==> src/rtl/mshift_seq_unit.sv <==
// Iterative shifter/rotator: one bit position per clock under a start/busy/done handshake.
// Optional carry-out port is enabled with `define MSHIFT_CARRY_OUT_EN.
module mshift_seq_unit #(
    parameter int WIDTH = 16,
    parameter int AMT_W = 4
) (
    input  logic             iClock,
    input  logic             iReset,
    input  logic             iStart,
    input  logic [WIDTH-1:0] iD,
    input  logic [2:0]       iCommand,
    input  logic [AMT_W-1:0] iAmount,
    output logic [WIDTH-1:0] oQ,
    output logic             oBusy,
    output logic             oDone
`ifdef MSHIFT_CARRY_OUT_EN
    ,
    output logic             oCarry
`endif
);

    typedef enum logic [1:0] {
        S_IDLE  = 2'd0,
        S_SHIFT = 2'd1,
        S_DONE  = 2'd2
    } state_e;

    localparam logic [2:0] CMD_SRL = 3'b000;
    localparam logic [2:0] CMD_SLL = 3'b001;
    localparam logic [2:0] CMD_ROR = 3'b010;
    localparam logic [2:0] CMD_ROL = 3'b011;
    localparam logic [2:0] CMD_SRA = 3'b100;

    state_e             state_q, state_d;
    logic [2:0]         cmd_q, cmd_d;
    logic [AMT_W-1:0]   cnt_q, cnt_d;
    logic [WIDTH-1:0]   q_q, q_d;
    logic               busy_q, busy_d;
    logic               done_q, done_d;
    logic [WIDTH-1:0]   step_q;
    logic               step_out;
    logic               is_shift_cmd;

    // Single-bit step of the latched command, plus the bit that falls off.
    always_comb begin
        step_q   = q_q;
        step_out = 1'b0;
        case (cmd_q)
            CMD_SRL: begin step_q = {1'b0, q_q[WIDTH-1:1]};       step_out = q_q[0];       end
            CMD_SLL: begin step_q = {q_q[WIDTH-2:0], 1'b0};       step_out = q_q[WIDTH-1]; end
            CMD_ROR: begin step_q = {q_q[0], q_q[WIDTH-1:1]};     step_out = q_q[0];       end
            CMD_ROL: begin step_q = {q_q[WIDTH-2:0], q_q[WIDTH-1]}; step_out = q_q[WIDTH-1]; end
            CMD_SRA: begin step_q = {q_q[WIDTH-1], q_q[WIDTH-1:1]}; step_out = q_q[0];     end
            default: begin step_q = q_q;                          step_out = 1'b0;         end
        endcase
    end

    assign is_shift_cmd = (iCommand <= CMD_SRA);

`ifdef MSHIFT_CARRY_OUT_EN
    logic carry_q, carry_d;
`endif

    always_comb begin
        state_d = state_q;
        cmd_d   = cmd_q;
        cnt_d   = cnt_q;
        q_d     = q_q;
`ifdef MSHIFT_CARRY_OUT_EN
        carry_d = carry_q;
`endif
        case (state_q)
            S_IDLE: begin
                if (iStart) begin
                    q_d   = iD;
                    cmd_d = iCommand;
                    cnt_d = iAmount;
`ifdef MSHIFT_CARRY_OUT_EN
                    carry_d = 1'b0;
`endif
                    if (iAmount == '0 || !is_shift_cmd) state_d = S_DONE;
                    else                                 state_d = S_SHIFT;
                end
            end
            S_SHIFT: begin
                q_d   = step_q;
                cnt_d = cnt_q - AMT_W'(1);
`ifdef MSHIFT_CARRY_OUT_EN
                carry_d = step_out;
`endif
                if (cnt_q == AMT_W'(1)) state_d = S_DONE;
            end
            S_DONE:  state_d = S_IDLE;
            default: state_d = S_IDLE;
        endcase
        // Flags are registered off the next state so they line up with it.
        busy_d = (state_d != S_IDLE);
        done_d = (state_d == S_DONE);
    end

    always_ff @(posedge iClock) begin
        if (iReset) begin
            state_q <= S_IDLE;
            cmd_q   <= '0;
            cnt_q   <= '0;
            q_q     <= '0;
            busy_q  <= 1'b0;
            done_q  <= 1'b0;
`ifdef MSHIFT_CARRY_OUT_EN
            carry_q <= 1'b0;
`endif
        end else begin
            state_q <= state_d;
            cmd_q   <= cmd_d;
            cnt_q   <= cnt_d;
            q_q     <= q_d;
            busy_q  <= busy_d;
            done_q  <= done_d;
`ifdef MSHIFT_CARRY_OUT_EN
            carry_q <= carry_d;
`endif
        end
    end

    assign oQ    = q_q;
    assign oBusy = busy_q;
    assign oDone = done_q;
`ifdef MSHIFT_CARRY_OUT_EN
    assign oCarry = carry_q;
`else
    logic unused_step_out;
    assign unused_step_out = step_out;
`endif

endmodule
==> config.mk <==
export PLATFORM = ihp-sg13g2
export DESIGN_NAME = mshift_seq_unit
export DESIGN_NICKNAME = d
export VERILOG_FILES = /design/src/rtl/mshift_seq_unit.sv
export SDC_FILE = /design/constraint.sdc
export NUM_CORES = 1
export LEC_CHECK = 0
export BUFFER_PORTS_ARGS = -buffer_cell sg13g2_buf_2
export CAP_MARGIN = 20
export CORE_UTILIZATION = 45
export DETAILED_ROUTE_END_ITERATION = 10
export PLACE_DENSITY = 0.69
export SLEW_MARGIN = 20
export SYNTH_ARGS = -nofsm -noshare
export SYNTH_HDL_FRONTEND = slang
export SYNTH_SLANG_ARGS = --single-unit
==> constraint.sdc <==
create_clock -name iClock -period 1.2 [get_ports iClock]
set_input_delay 0.18 -clock iClock [delete_from_list [all_inputs] [get_ports iClock]]
set_output_delay 0.18 -clock iClock [all_outputs]
set_load 0.05 [all_outputs]
Yosys cells after proc, flatten, opt, wreduce, memory -nomap -nowiden
Index checks and enable logic that the tools add are counted. W data, S select, Z words.

$add $sub $neg: 1. Magnitude comparators: 1. Eq/ne operators: 11. Muxes and demuxes: 9. Reduce and logical (&&, ||, !) cells: 11.

Operator list (count): $pmux W16 S5 (1); $pmux W16 S2 (1); $mux W16 (1); $pmux W4 S2 (1); $eq A3 B2 Y1 const B (2); $mux W2 (3); $ne A6 B1 Y1 const B (1); $ne A5 B1 Y1 const B (1); $eq A4 B1 Y1 const B (1); $logic_not A4 Y1 (1); $mux W4 (1); $ne A2 B2 Y1 const B (2); $pmux W2 S2 (1); $reduce_and A2 Y1 (2); $reduce_and A4 Y1 (1); $reduce_bool A2 Y1 (2); $sub A4 B1 Y4 const B (1); $eq A3 B1 Y1 const B (1); $eq A3 B3 Y1 const B (1); $le A3 B3 Y1 const B (1); $logic_not A3 Y1 (1); $reduce_and A3 Y1 (1); $eq A2 B1 Y1 const B (1); $eq A2 B2 Y1 const B (1); other kinds (3) (3).

Register bits after elaboration: 27. Input bits: 26. Output and inout port bits: 18. Logic and storage cells: 40.

Depth between registers and ports, before layout
Gate-level depths: netlist of run 1.

Word-level depth: 7. Depth in mapped cells: 7. Gate-level depth less buffers: 4.

Worst setup path before layout of run 1
No wires, ideal clock.

Path kind: reg-to-reg. Start: register, netlist name oDone. End: register cnt_q[3]. Setup time: 126 ps. Data arrival time: 835 ps. Data required time: 1074 ps. Setup slack: 238 ps. Cell stages (with the launch flop): 6. Path buffers: 1. Period minus slack after synthesis: 962 ps. Path through: dfrbpq_1 nand2b_1 buf_2 nor4_2 mux2_1 a21oi_1.

RTL lines: end signal: assignment (line 115) `cnt_q <= cnt_d;`; end: declaration (line 36) `logic [AMT_W-1:0] cnt_q, cnt_d;`.

Worst setup path after layout of run 1
Start: register cmd_q[0]. End: register q_q[7] (netlist: oQ[7]).

Longest elaborated chain between the ends: 3. Elaborated cells on any way between the ends: 9. Those cells by class: eq/ne: 5; mux: 2; reduce/logical: 2.

Ends and longest elaborated chain: start: declaration (line 35) `logic [2:0] cmd_q, cmd_d;`; start signal: assignment (line 114) `cmd_q <= cmd_d;`; $eq A3 B3 Y1, or another cell as far along (line 48) `case (cmd_q)`; $pmux W16 S5 or $ne A6 B1 Y1 (tied branches); $pmux W16 S2 or $reduce_and A3 Y1 (tied branches); end signal: assignment (line 116) `q_q <= q_d;`; end: declaration (line 37) `logic [WIDTH-1:0] q_q, q_d;`.

Parallel ways exist; a longest one is shown, timed or not. A chain may end at the register's enable or synchronous reset.

==> metrics, run 1 <==
most frequent cells in the layout buf_2, o21ai_1, a21oi_1, dfrbpq_1, tiehi; Pint 1.65 mW; port bufs 43; Synth top area share 41.0%; Sw Share 24.5%; Core ar. 0.00655 mm^2; period utilisation layout 91.5%; I/O Pins 44; sw power 0.534 mW; Synth Cell Area 0.00310 mm^2; Layout area overhead 21.9%; CP top delay family buffers and inverters; RePlAce Congestion 0.476; hold endpoint cmd_q[1]; synthesized flop and latch total 26; vias in the first global route 1627; tap cells 0; run status finished, final reports clean; Setup TNS 0 ns; Skew-Pair Late Insertion Delay 0.20 ns; worst clock skew 0.00224 ns; post-DP HPWL 4720 um; Max Clock Freq 911 MHz; Initial Utilization 47.4%; Total GRT Usage 6.27%; finished layout cell area 0.00378 mm^2; grt ovf 0; Critical Path Fanout Max 8; most common cell after layout, fill and taps aside buf_2; Max Cap Viol 0; clock sinks 26; Non-Filler Instances 296; launch point of the worst reg-to-reg path cmd_q[0]; via count 1554; worst endpoint required time 1.28 ns; clock network fraction of total power 16.2%; combinational fraction of design power 22.3%; Max Slew Vio Count 0; Hold Crit Class input pin to flop; CP max stage cell dfrbpq_1; routed len/inst 20.1 um; Longest Clk Path Bufs 2; Worst slew margin 89.0%; Seq/Total Area, Yosys 41.0%; sequential power share 61.5%; antenna cells 0; Synth area leader dfrbpq_1; r2r endpoint oQ[7]; layout cell share with drive strength beyond 1 18.9%; crit path cell chain or2_1 -> a221oi_1 -> buf_2 -> buf_1 -> nand2_1 -> o21ai_1; FP Rows 21; library cells used by synthesis 24; Initial DRC Count 71; Die Width 118 um; largest net degree at the start of global routing 9; max-fanout violation count 0; clk slew on worst S/H paths 0.05 ns; hold_sp iCommand[1]; Post-Synthesis Cells 216; Final nets 322; CP bufs+invs 2; vias per cell 5.25; drt first pass iters 4; Root Driver buf_4; first-pass GRT wire length 9800 um; setup bufs post-CTS 0; Num CTS Buffers 5; reg-to-reg setup timing slack 0.10 ns; Die H 118 um; Detailed Route WL 5950 um; fin crit period 1.10 ns; FF-to-FF path depth 6; Die ar. 0.0139 mm^2; Crit Path Class flop to flop; initial antenna violation count 0; Ys Warns 1; Final setup viols 0; Hold Path Cell Cnt 3; Avg Inst Size Synth 14.4 um^2; Slew @ Worst Pin 0.275 ns; Max VDD drop 4.43 mV; PwrDens 576 mW/mm^2; placed cells 289; Leakage 186 nW; main area contributors after synthesis dfrbpq_1, mux2_1, o21ai_1, a21oi_1, nand3b_1; DRC Markers 0; startpoint types flop; dpl cell area 0.00370 mm^2; crit path DAT 1.17 ns; CTS tree done; DRT antenna net count 0; CP endpoint kind flop; CP max stage delay 0.21 ns; CTS HTree Levels 2; Hold WS 0.157 ns; RSZ-0062 raised after global routing false; Fin. Hold Viols 0
worst max-delay path by stage:
stage	start	end	slack, ns	depth (start not counted)
3_5_place_dp	cmd_q[0]	oQ[10]	0.08	6
2_1_floorplan	oDone	cnt_q[3]	0.24	5
6_report	cmd_q[0]	oQ[7]	0.10	6
5_1_grt	state_q[0]	oDone	0.01	6
3_3_place_gp	iStart	oQ[5]	0.12	7
4_1_cts	cmd_q[0]	oQ[10]	0.06	6
what timing repair did:
action                                  4_1_cts  5_1_grt
gates resized for setup                       0        2
hold endpoints to repair                      0        0
endpoints found under the setup margin        0        2
hold buffers                                  0        0
routing by layer:
metal	vias up	wire, um	track usage, %	share of wire, %
Metal4	0	118	0	2.0
Metal1	880	-	-	-
Metal5	-	0	0	0
Metal3	24	2480	9.23	42
Metal2	650	3360	16.8	56
cells by family (layout without fill, tap and decap cells):
family / after synthesis / in the layout / share of synthesized area, %
other cells: 1 / 26 / 0.234
buf+inv: 36 / 91 / 8.59
simple gates: 80 / 80 / 23.7
mux: 15 / 15 / 8.77
flops: 26 / 26 / 41.0
compound gates: 58 / 58 / 17.7
power groups by stage:
| stage | Clock, mW | Combinational [mW] | Sequential, mW |
|---|---|---|---|
| detailed placement | 0 | 0.487 | 1.36 |
| CTS | 0.374 | 0.488 | 1.34 |
| global placement | 0 | 0.483 | 1.36 |
| finish | 0.354 | 0.486 | 1.34 |
| floorplan | 0 | 0.264 | 1.44 |
| global route | 0.401 | 0.534 | 1.35 |
worst min-delay path, stage by stage:
cell and delay [ns]:
buf_2 0.06, nand2_1 0.03, a21oi_1 0.05
area by class of cell:
type                       count  area, um^2
clock buffer                   5        72.6
multi-input combinational    153        1560
sequential                    26        1270
inverter                      20         109
tie                           26         189
fill                         403        2770
clock inverter                 2        10.9
timing repair buffer          64         573
sequential cells by signal, summed over array words and instances (netlist names):
name,flops
cmd_q,3
cnt_q,4
oBusy,1
oDone,1
oQ,16
state_q,1
synthesized netlist by cell type:
cell	count
o21ai_1	27
a21oi_1	26
dfrbpq_1	26
inv_1	20
nand2_1	20
nor2_1	20
nand3b_1	16
mux2_1	15
nand2b_1	8
buf_2	7
buf_1	5
nor2b_1	5
buf_4	4
a221oi_1	3
a21o_1	2
and2_1	2
nor3_1	2
nor4_1	2
and3_1	1
nand4_1	1
nor2_2	1
nor4_2	1
or2_1	1
tiehi	1
through the flow:
stage / setup WS, ns / power [mW] / utilization (%)
finish: 0.102 / 2.18 / 57.8
CTS: 0.0615 / 2.20 / 57.7
floorplan: 0.238 / 1.70 / -
global placement: 0.118 / 1.84 / 56.4
detailed placement: 0.0820 / 1.85 / 56.4
global route: 0.0122 / 2.29 / 57.8
Note: power is estimated with default switching activity, not from simulation.
==> run 2, diff against run 1 <==
--- a/config.mk
+++ b/config.mk
@@ -10,7 +10,7 @@
 export CORE_UTILIZATION = 45
 export DETAILED_ROUTE_END_ITERATION = 10
 export PLACE_DENSITY = 0.69
-export SLEW_MARGIN = 20
+export SLEW_MARGIN = 0
 export SYNTH_ARGS = -nofsm -noshare
 export SYNTH_HDL_FRONTEND = slang
 export SYNTH_SLANG_ARGS = --single-unit
==> constraint.sdc (replaced) <==
create_clock -name iClock -period 1.23 [get_ports iClock]
set_input_delay 0.1845 -clock iClock [delete_from_list [all_inputs] [get_ports iClock]]
set_output_delay 0.1845 -clock iClock [all_outputs]
set_load 0.05 [all_outputs]
==> metrics, run 2 (synthesis results as in run 1) <==
run status finished, final reports clean (unchanged); Longest Clk Path Bufs 2 (unchanged); Layout area overhead 22.0% (was 21.9%); port bufs 43 (unchanged); dpl cell area 0.00371 mm^2 (was 0.00370 mm^2); Slew @ Worst Pin 0.272 ns (was 0.275 ns); CP bufs+invs 2 (unchanged); max-fanout violation count 0 (unchanged); Hold-fix buffers, CTS 0 (unchanged); Pint 1.61 mW (was 1.65 mW); crit path cell chain or2_1 -> a221oi_1 -> buf_1 -> buf_1 -> nand2_1 -> o21ai_1 (was or2_1 -> a221oi_1 -> buf_2 -> buf_1 -> nand2_1 -> o21ai_1); startpoint types flop (unchanged); Final setup viols 0 (unchanged); most frequent cells in the layout buf_2, o21ai_1, a21oi_1, dfrbpq_1, tiehi (unchanged); launch point of the worst reg-to-reg path cmd_q[0] (unchanged); post-CTS resize count 0 (unchanged); tap cells 0 (unchanged); initial antenna violation count 0 (unchanged); Total GRT Usage 6.28% (was 6.27%); Critical Path Fanout Max 8 (unchanged); Max Cap Viol 0 (unchanged); CP top delay family buffers and inverters (unchanged); DRC Markers 0 (unchanged); most common cell after layout, fill and taps aside buf_2 (unchanged); via count 1555 (was 1554); Detailed Route WL 5950 um (about the same); combinational fraction of design power 22.3% (about the same); sw power 0.528 mW (was 0.534 mW); max reg flops 16 (unchanged); CTS HTree Levels 2 (unchanged); Max Slew Vio Count 0 (unchanged); CP Depth 6 (unchanged); drt first pass iters 4 (unchanged); fin crit period 1.13 ns (was 1.10 ns); first-pass GRT wire length 9850 um (was 9800 um); Fin. Hold Viols 0 (unchanged); routed len/inst 20.0 um (was 20.1 um); grt ovf 0 (unchanged); finished layout cell area 0.00379 mm^2 (was 0.00378 mm^2); crit path DAT 1.21 ns (was 1.17 ns); worst endpoint required time 1.31 ns (was 1.28 ns); PwrDens 563 mW/mm^2 (was 576 mW/mm^2); Final nets 323 (was 322); Num CTS Buffers 5 (unchanged); CP endpoint kind flop (unchanged); clock network fraction of total power 16.4% (was 16.2%); CP max stage delay 0.21 ns (about the same); worst clock skew 0.00253 ns (was 0.00224 ns); most used cell, CP buf_1; Core ar. 0.00655 mm^2 (unchanged); vias in the first global route 1658 (was 1627); FP Rows 21 (unchanged); period utilisation layout 92.1% (was 91.5%); reg-to-reg setup timing slack 0.1 ns (was 0.10 ns); clock sinks 26 (unchanged); vias per cell 5.24 (was 5.25); RSZ-0062 raised after global routing false (unchanged); Sw Share 24.8% (was 24.5%); Root Driver buf_4 (unchanged); Die ar. 0.0139 mm^2 (unchanged); DRT antenna net count 0 (unchanged); Skew-Pair Late Insertion Delay 0.20 ns (about the same); Worst slew margin 89.1% (was 89.0%); Setup TNS 0 ns (unchanged); layout cell share with drive strength beyond 1 18.2% (was 18.9%); post-DP HPWL 4700 um (was 4720 um); Die Width 118 um (unchanged); r2r endpoint oQ[6] (was oQ[7]); RePlAce Congestion 0.481 (was 0.476); Initial Utilization 47.4% (unchanged); Hold Crit Class input pin to flop (unchanged); Fillers 402 (was 403); FF-to-FF path depth 6 (unchanged); Leakage 185 nW (was 186 nW); Crit Path Class flop to flop (unchanged); clk slew on worst S/H paths 0.05 ns (about the same); antenna cells 0 (unchanged); CP max stage cell dfrbpq_1 (unchanged); Max VDD drop 7.15 mV (was 4.43 mV); Max Clock Freq 883 MHz (was 911 MHz); Worst Setup EP oQ[6] (was oQ[7]); largest net degree at the start of global routing 9 (unchanged); setup bufs post-CTS 0 (unchanged); I/O Pins 44 (unchanged); sequential power share 61.3% (was 61.5%); Die H 118 um (unchanged); Worst Setup SP cmd_q[0] (unchanged); Initial DRC Count 72 (was 71); CTS tree done (unchanged)
run 2: cell types whose count changed in the layout (fill, tap and decap cells not counted), sizes merged:
cell	before	now
buf	69	70
run 2: layer usage:
metal / routed length, um / vias up / GRT usage, %
Metal1: - / 880 / -
Metal2: 3470 / 667 / 16.7
Metal3: 2450 / 8 / 9.33
Metal4: 26 / 0 / 0
Metal5: 0 / - / 0
run 2: layout make-up:
type / instances / area [um^2] / share of cell area [%]
multi-input cells: 153 / 1560 / 41.1
flip-flops and latches: 26 / 1270 / 33.6
repair buffers: 65 / 577 / 15.2
tie cells: 26 / 189 / 4.98
inverters: 20 / 109 / 2.87
clock buffers: 5 / 72.6 / 1.92
clock inverters: 2 / 10.9 / 0.287
run 2: how the worst min path moves through the flow:
stage,start,to,slack [ns],cells after the start
detailed placement,oQ[9],oQ[9],0.33,2
global route,iCommand[0],cmd_q[0],0.15,3
floorplan,iCommand[0],cmd_q[0],0.29,2
global placement,oQ[12],oQ[12],0.32,2
finish,iAmount[3],cnt_q[3],0.16,3
CTS,iCommand[0],cmd_q[0],0.15,3
run 2: stage by stage:
stage	cells	util (%)	setup slack [ns]	hold slack [ns]	power, mW
detailed placement	290	56.5	0.113	0.325	1.80
global route	297	57.8	0.000438	0.152	2.23
CTS	297	57.8	0.0966	0.150	2.15
finish	297	57.8	0.0970	0.158	2.13
global placement	290	56.5	0.138	0.318	1.80
floorplan	241	-	0.268	0.290	1.66
run 2: power groups by stage:
stage / logic [mW] / clock network (mW) / registers, mW
detailed placement: 0.475 / 0 / 1.33
floorplan: 0.258 / 0 / 1.40
global placement: 0.471 / 0 / 1.32
finish: 0.475 / 0.350 / 1.31
global route: 0.522 / 0.391 / 1.32
CTS: 0.477 / 0.362 / 1.31
run 2: worst reg2reg max path: stages (launching register included):
cell      delay, ns
dfrbpq_1       0.21
or2_1          0.12
a221oi_1       0.18
buf_1          0.16
buf_1          0.17
nand2_1        0.08
o21ai_1        0.09
==> run 3, diff against run 2 <==
==> constraint.sdc (replaced) <==
create_clock -name iClock -period 1.3 [get_ports iClock]
set_input_delay 0.195 -clock iClock [delete_from_list [all_inputs] [get_ports iClock]]
set_output_delay 0.195 -clock iClock [all_outputs]
set_load 0.05 [all_outputs]
==> metrics, run 3 (synthesis results as in run 1) <==
run status finished, final reports clean (unchanged); Total GRT Usage 6.23% (was 6.28%); Leakage 189 nW (was 185 nW); Detailed Route WL 5960 um (was 5950 um); most frequent cells in the layout buf_2, o21ai_1, a21oi_1, dfrbpq_1, tiehi (unchanged); period utilisation layout 88.4% (was 92.1%); Setup TNS 0 ns (unchanged); dpl ws 0.144 ns (was 0.113 ns); routed len/inst 20.1 um (was 20.0 um); CTS HTree Levels 2 (unchanged); CP max stage cell dfrbpq_1 (unchanged); RePlAce Congestion 0.493 (was 0.481); Initial DRC Count 50 (was 72); first-pass GRT wire length 9880 um (was 9850 um); Crit Path Class flop to flop (unchanged); reg-to-reg setup timing slack 0.15 ns (was 0.1 ns); placed cells 289 (was 290); antenna cells 0 (unchanged); clk slew on worst S/H paths 0.05 ns (about the same); setup bufs post-CTS 0 (unchanged); Worst Setup EP oQ[8] (was oQ[6]); Metal4 Wirelength 39 um (was 26 um); max reg flops 16 (unchanged); most common cell after layout, fill and taps aside buf_2 (unchanged); CP max stage delay 0.23 ns (was 0.21 ns); port bufs 43 (unchanged); PwrDens 533 mW/mm^2 (was 563 mW/mm^2); Worst Setup SP state_q[0] (was cmd_q[0]); Core ar. 0.00655 mm^2 (unchanged); r2r endpoint oQ[8] (was oQ[6]); DRT antenna net count 0 (unchanged); fin crit period 1.15 ns (was 1.13 ns); Critical Path Fanout Max 8 (unchanged); Fin. Hold Viols 0 (unchanged); worst clock skew 0.00826 ns (was 0.00253 ns); Hold Crit Class input pin to flop (unchanged); vias per cell 5.24 (about the same); Final nets 322 (was 323); Die Width 118 um (unchanged); drt first pass iters 4 (unchanged); crit path cell chain inv_1 -> a221oi_1 -> buf_1 -> buf_1 -> nand2_1 -> o21ai_1 (was or2_1 -> a221oi_1 -> buf_1 -> buf_1 -> nand2_1 -> o21ai_1); worst endpoint required time 1.37 ns (was 1.31 ns); most used cell, CP buf_1 (unchanged); largest net degree at the start of global routing 9 (unchanged); Num CTS Buffers 5 (unchanged); Max Cap Viol 0 (unchanged); launch point of the worst reg-to-reg path state_q[0] (was cmd_q[0]); crit path DAT 1.22 ns (was 1.21 ns); Skew-Pair Late Insertion Delay 0.20 ns (about the same); clock sinks 26 (unchanged); Max Slew Vio Count 0 (unchanged); Max VDD drop 4.08 mV (was 7.15 mV); Longest Clk Path Bufs 2 (unchanged); Root Driver buf_4 (unchanged); Final setup viols 0 (unchanged); grt ovf 0 (unchanged); CTS tree done (unchanged); Non-Filler Instances 296 (was 297); FF-to-FF path depth 6 (unchanged); Layout area overhead 21.4% (was 22.0%); DRC Markers 0 (unchanged); RSZ-0062 raised after global routing false (unchanged); Die ar. 0.0139 mm^2 (unchanged); Max Clock Freq 870 MHz (was 883 MHz); Initial Utilization 47.4% (unchanged); post-CTS resize count 0 (unchanged); initial antenna violation count 0 (unchanged); CP endpoint kind flop (unchanged); Metal2 WL 3450 um (was 3470 um); final setup margin 0.151 ns (was 0.0970 ns); Hold-fix buffers, CTS 0 (unchanged); Die H 118 um (unchanged); max-fanout violation count 0 (unchanged); tap cells 0 (unchanged); post-DP HPWL 4760 um (was 4700 um); startpoint types flop (unchanged); I/O Pins 44 (unchanged); layout cell share with drive strength beyond 1 17.6% (was 18.2%); Worst slew margin 89.6% (was 89.1%); Metal3 routed WL 2470 um (was 2450 um); Hold WS 0.172 ns (was 0.158 ns); vias in the first global route 1659 (was 1658); FP Rows 21 (unchanged); Slew @ Worst Pin 0.261 ns (was 0.272 ns); via count 1550 (was 1555)
## run 3: changes by cell type in the layout (fill, tap and decap cells not counted)
| cell | before | now |
|---|---|---|
| buf_1 | 18 | 19 |
| buf_8 | 1 | 0 |
| buf_2 | 45 | 43 |
| buf_4 | 6 | 7 |
## run 3: worst max-delay path: cells and delay by family (launching register included)
family          cells  cell delay, ns
simple gates        1            0.07
flops               1            0.23
buf+inv             3            0.44
compound gates      2            0.28
## run 3: power by group
group	switching (mW)	internal, mW
Clock	0.179	0.147
Combinational	0.260	0.186
Sequential	0.0563	1.18
Total	0.495	1.51
## run 3: cell type report
| type | instances | area [um^2] |
|---|---|---|
| tie | 26 | 189 |
| timing repair buffer | 64 | 557 |
| multi-input combinational | 153 | 1560 |
| clock inverter | 2 | 10.9 |
| sequential | 26 | 1270 |
| clock buffer | 5 | 72.6 |
| fill | 382 | 2790 |
| inverter | 20 | 109 |
## run 3: per-stage QoR
stage | power, mW | area [um^2] | util (%)
after global placement | 1.70 | 3690 | 56.2
after detailed placement | 1.70 | 3690 | 56.2
after global routing | 2.11 | 3770 | 57.5
after floorplan | 1.57 | 3290 | -
final | 2.01 | 3770 | 57.5
after CTS | 2.03 | 3770 | 57.5
## run 3: routing by layer
metal	part of all wire [%]	GRT usage (%)
Metal4	0.65	0
Metal3	41	9.15
Metal2	58	16.7
Metal5	0	0
## run 3: worst min path at each step
stage / start / endpoint / slack [ns] / depth (start not counted)
global placement: oQ[3] / oQ[3] / 0.32 / 2
global route: iAmount[3] / cnt_q[3] / 0.16 / 3
detailed placement: oQ[1] / oQ[1] / 0.32 / 2
floorplan: cmd_q[2] / cmd_q[2] / 0.30 / 2
CTS: iCommand[0] / cmd_q[0] / 0.16 / 3
finish: iCommand[0] / cmd_q[0] / 0.17 / 3
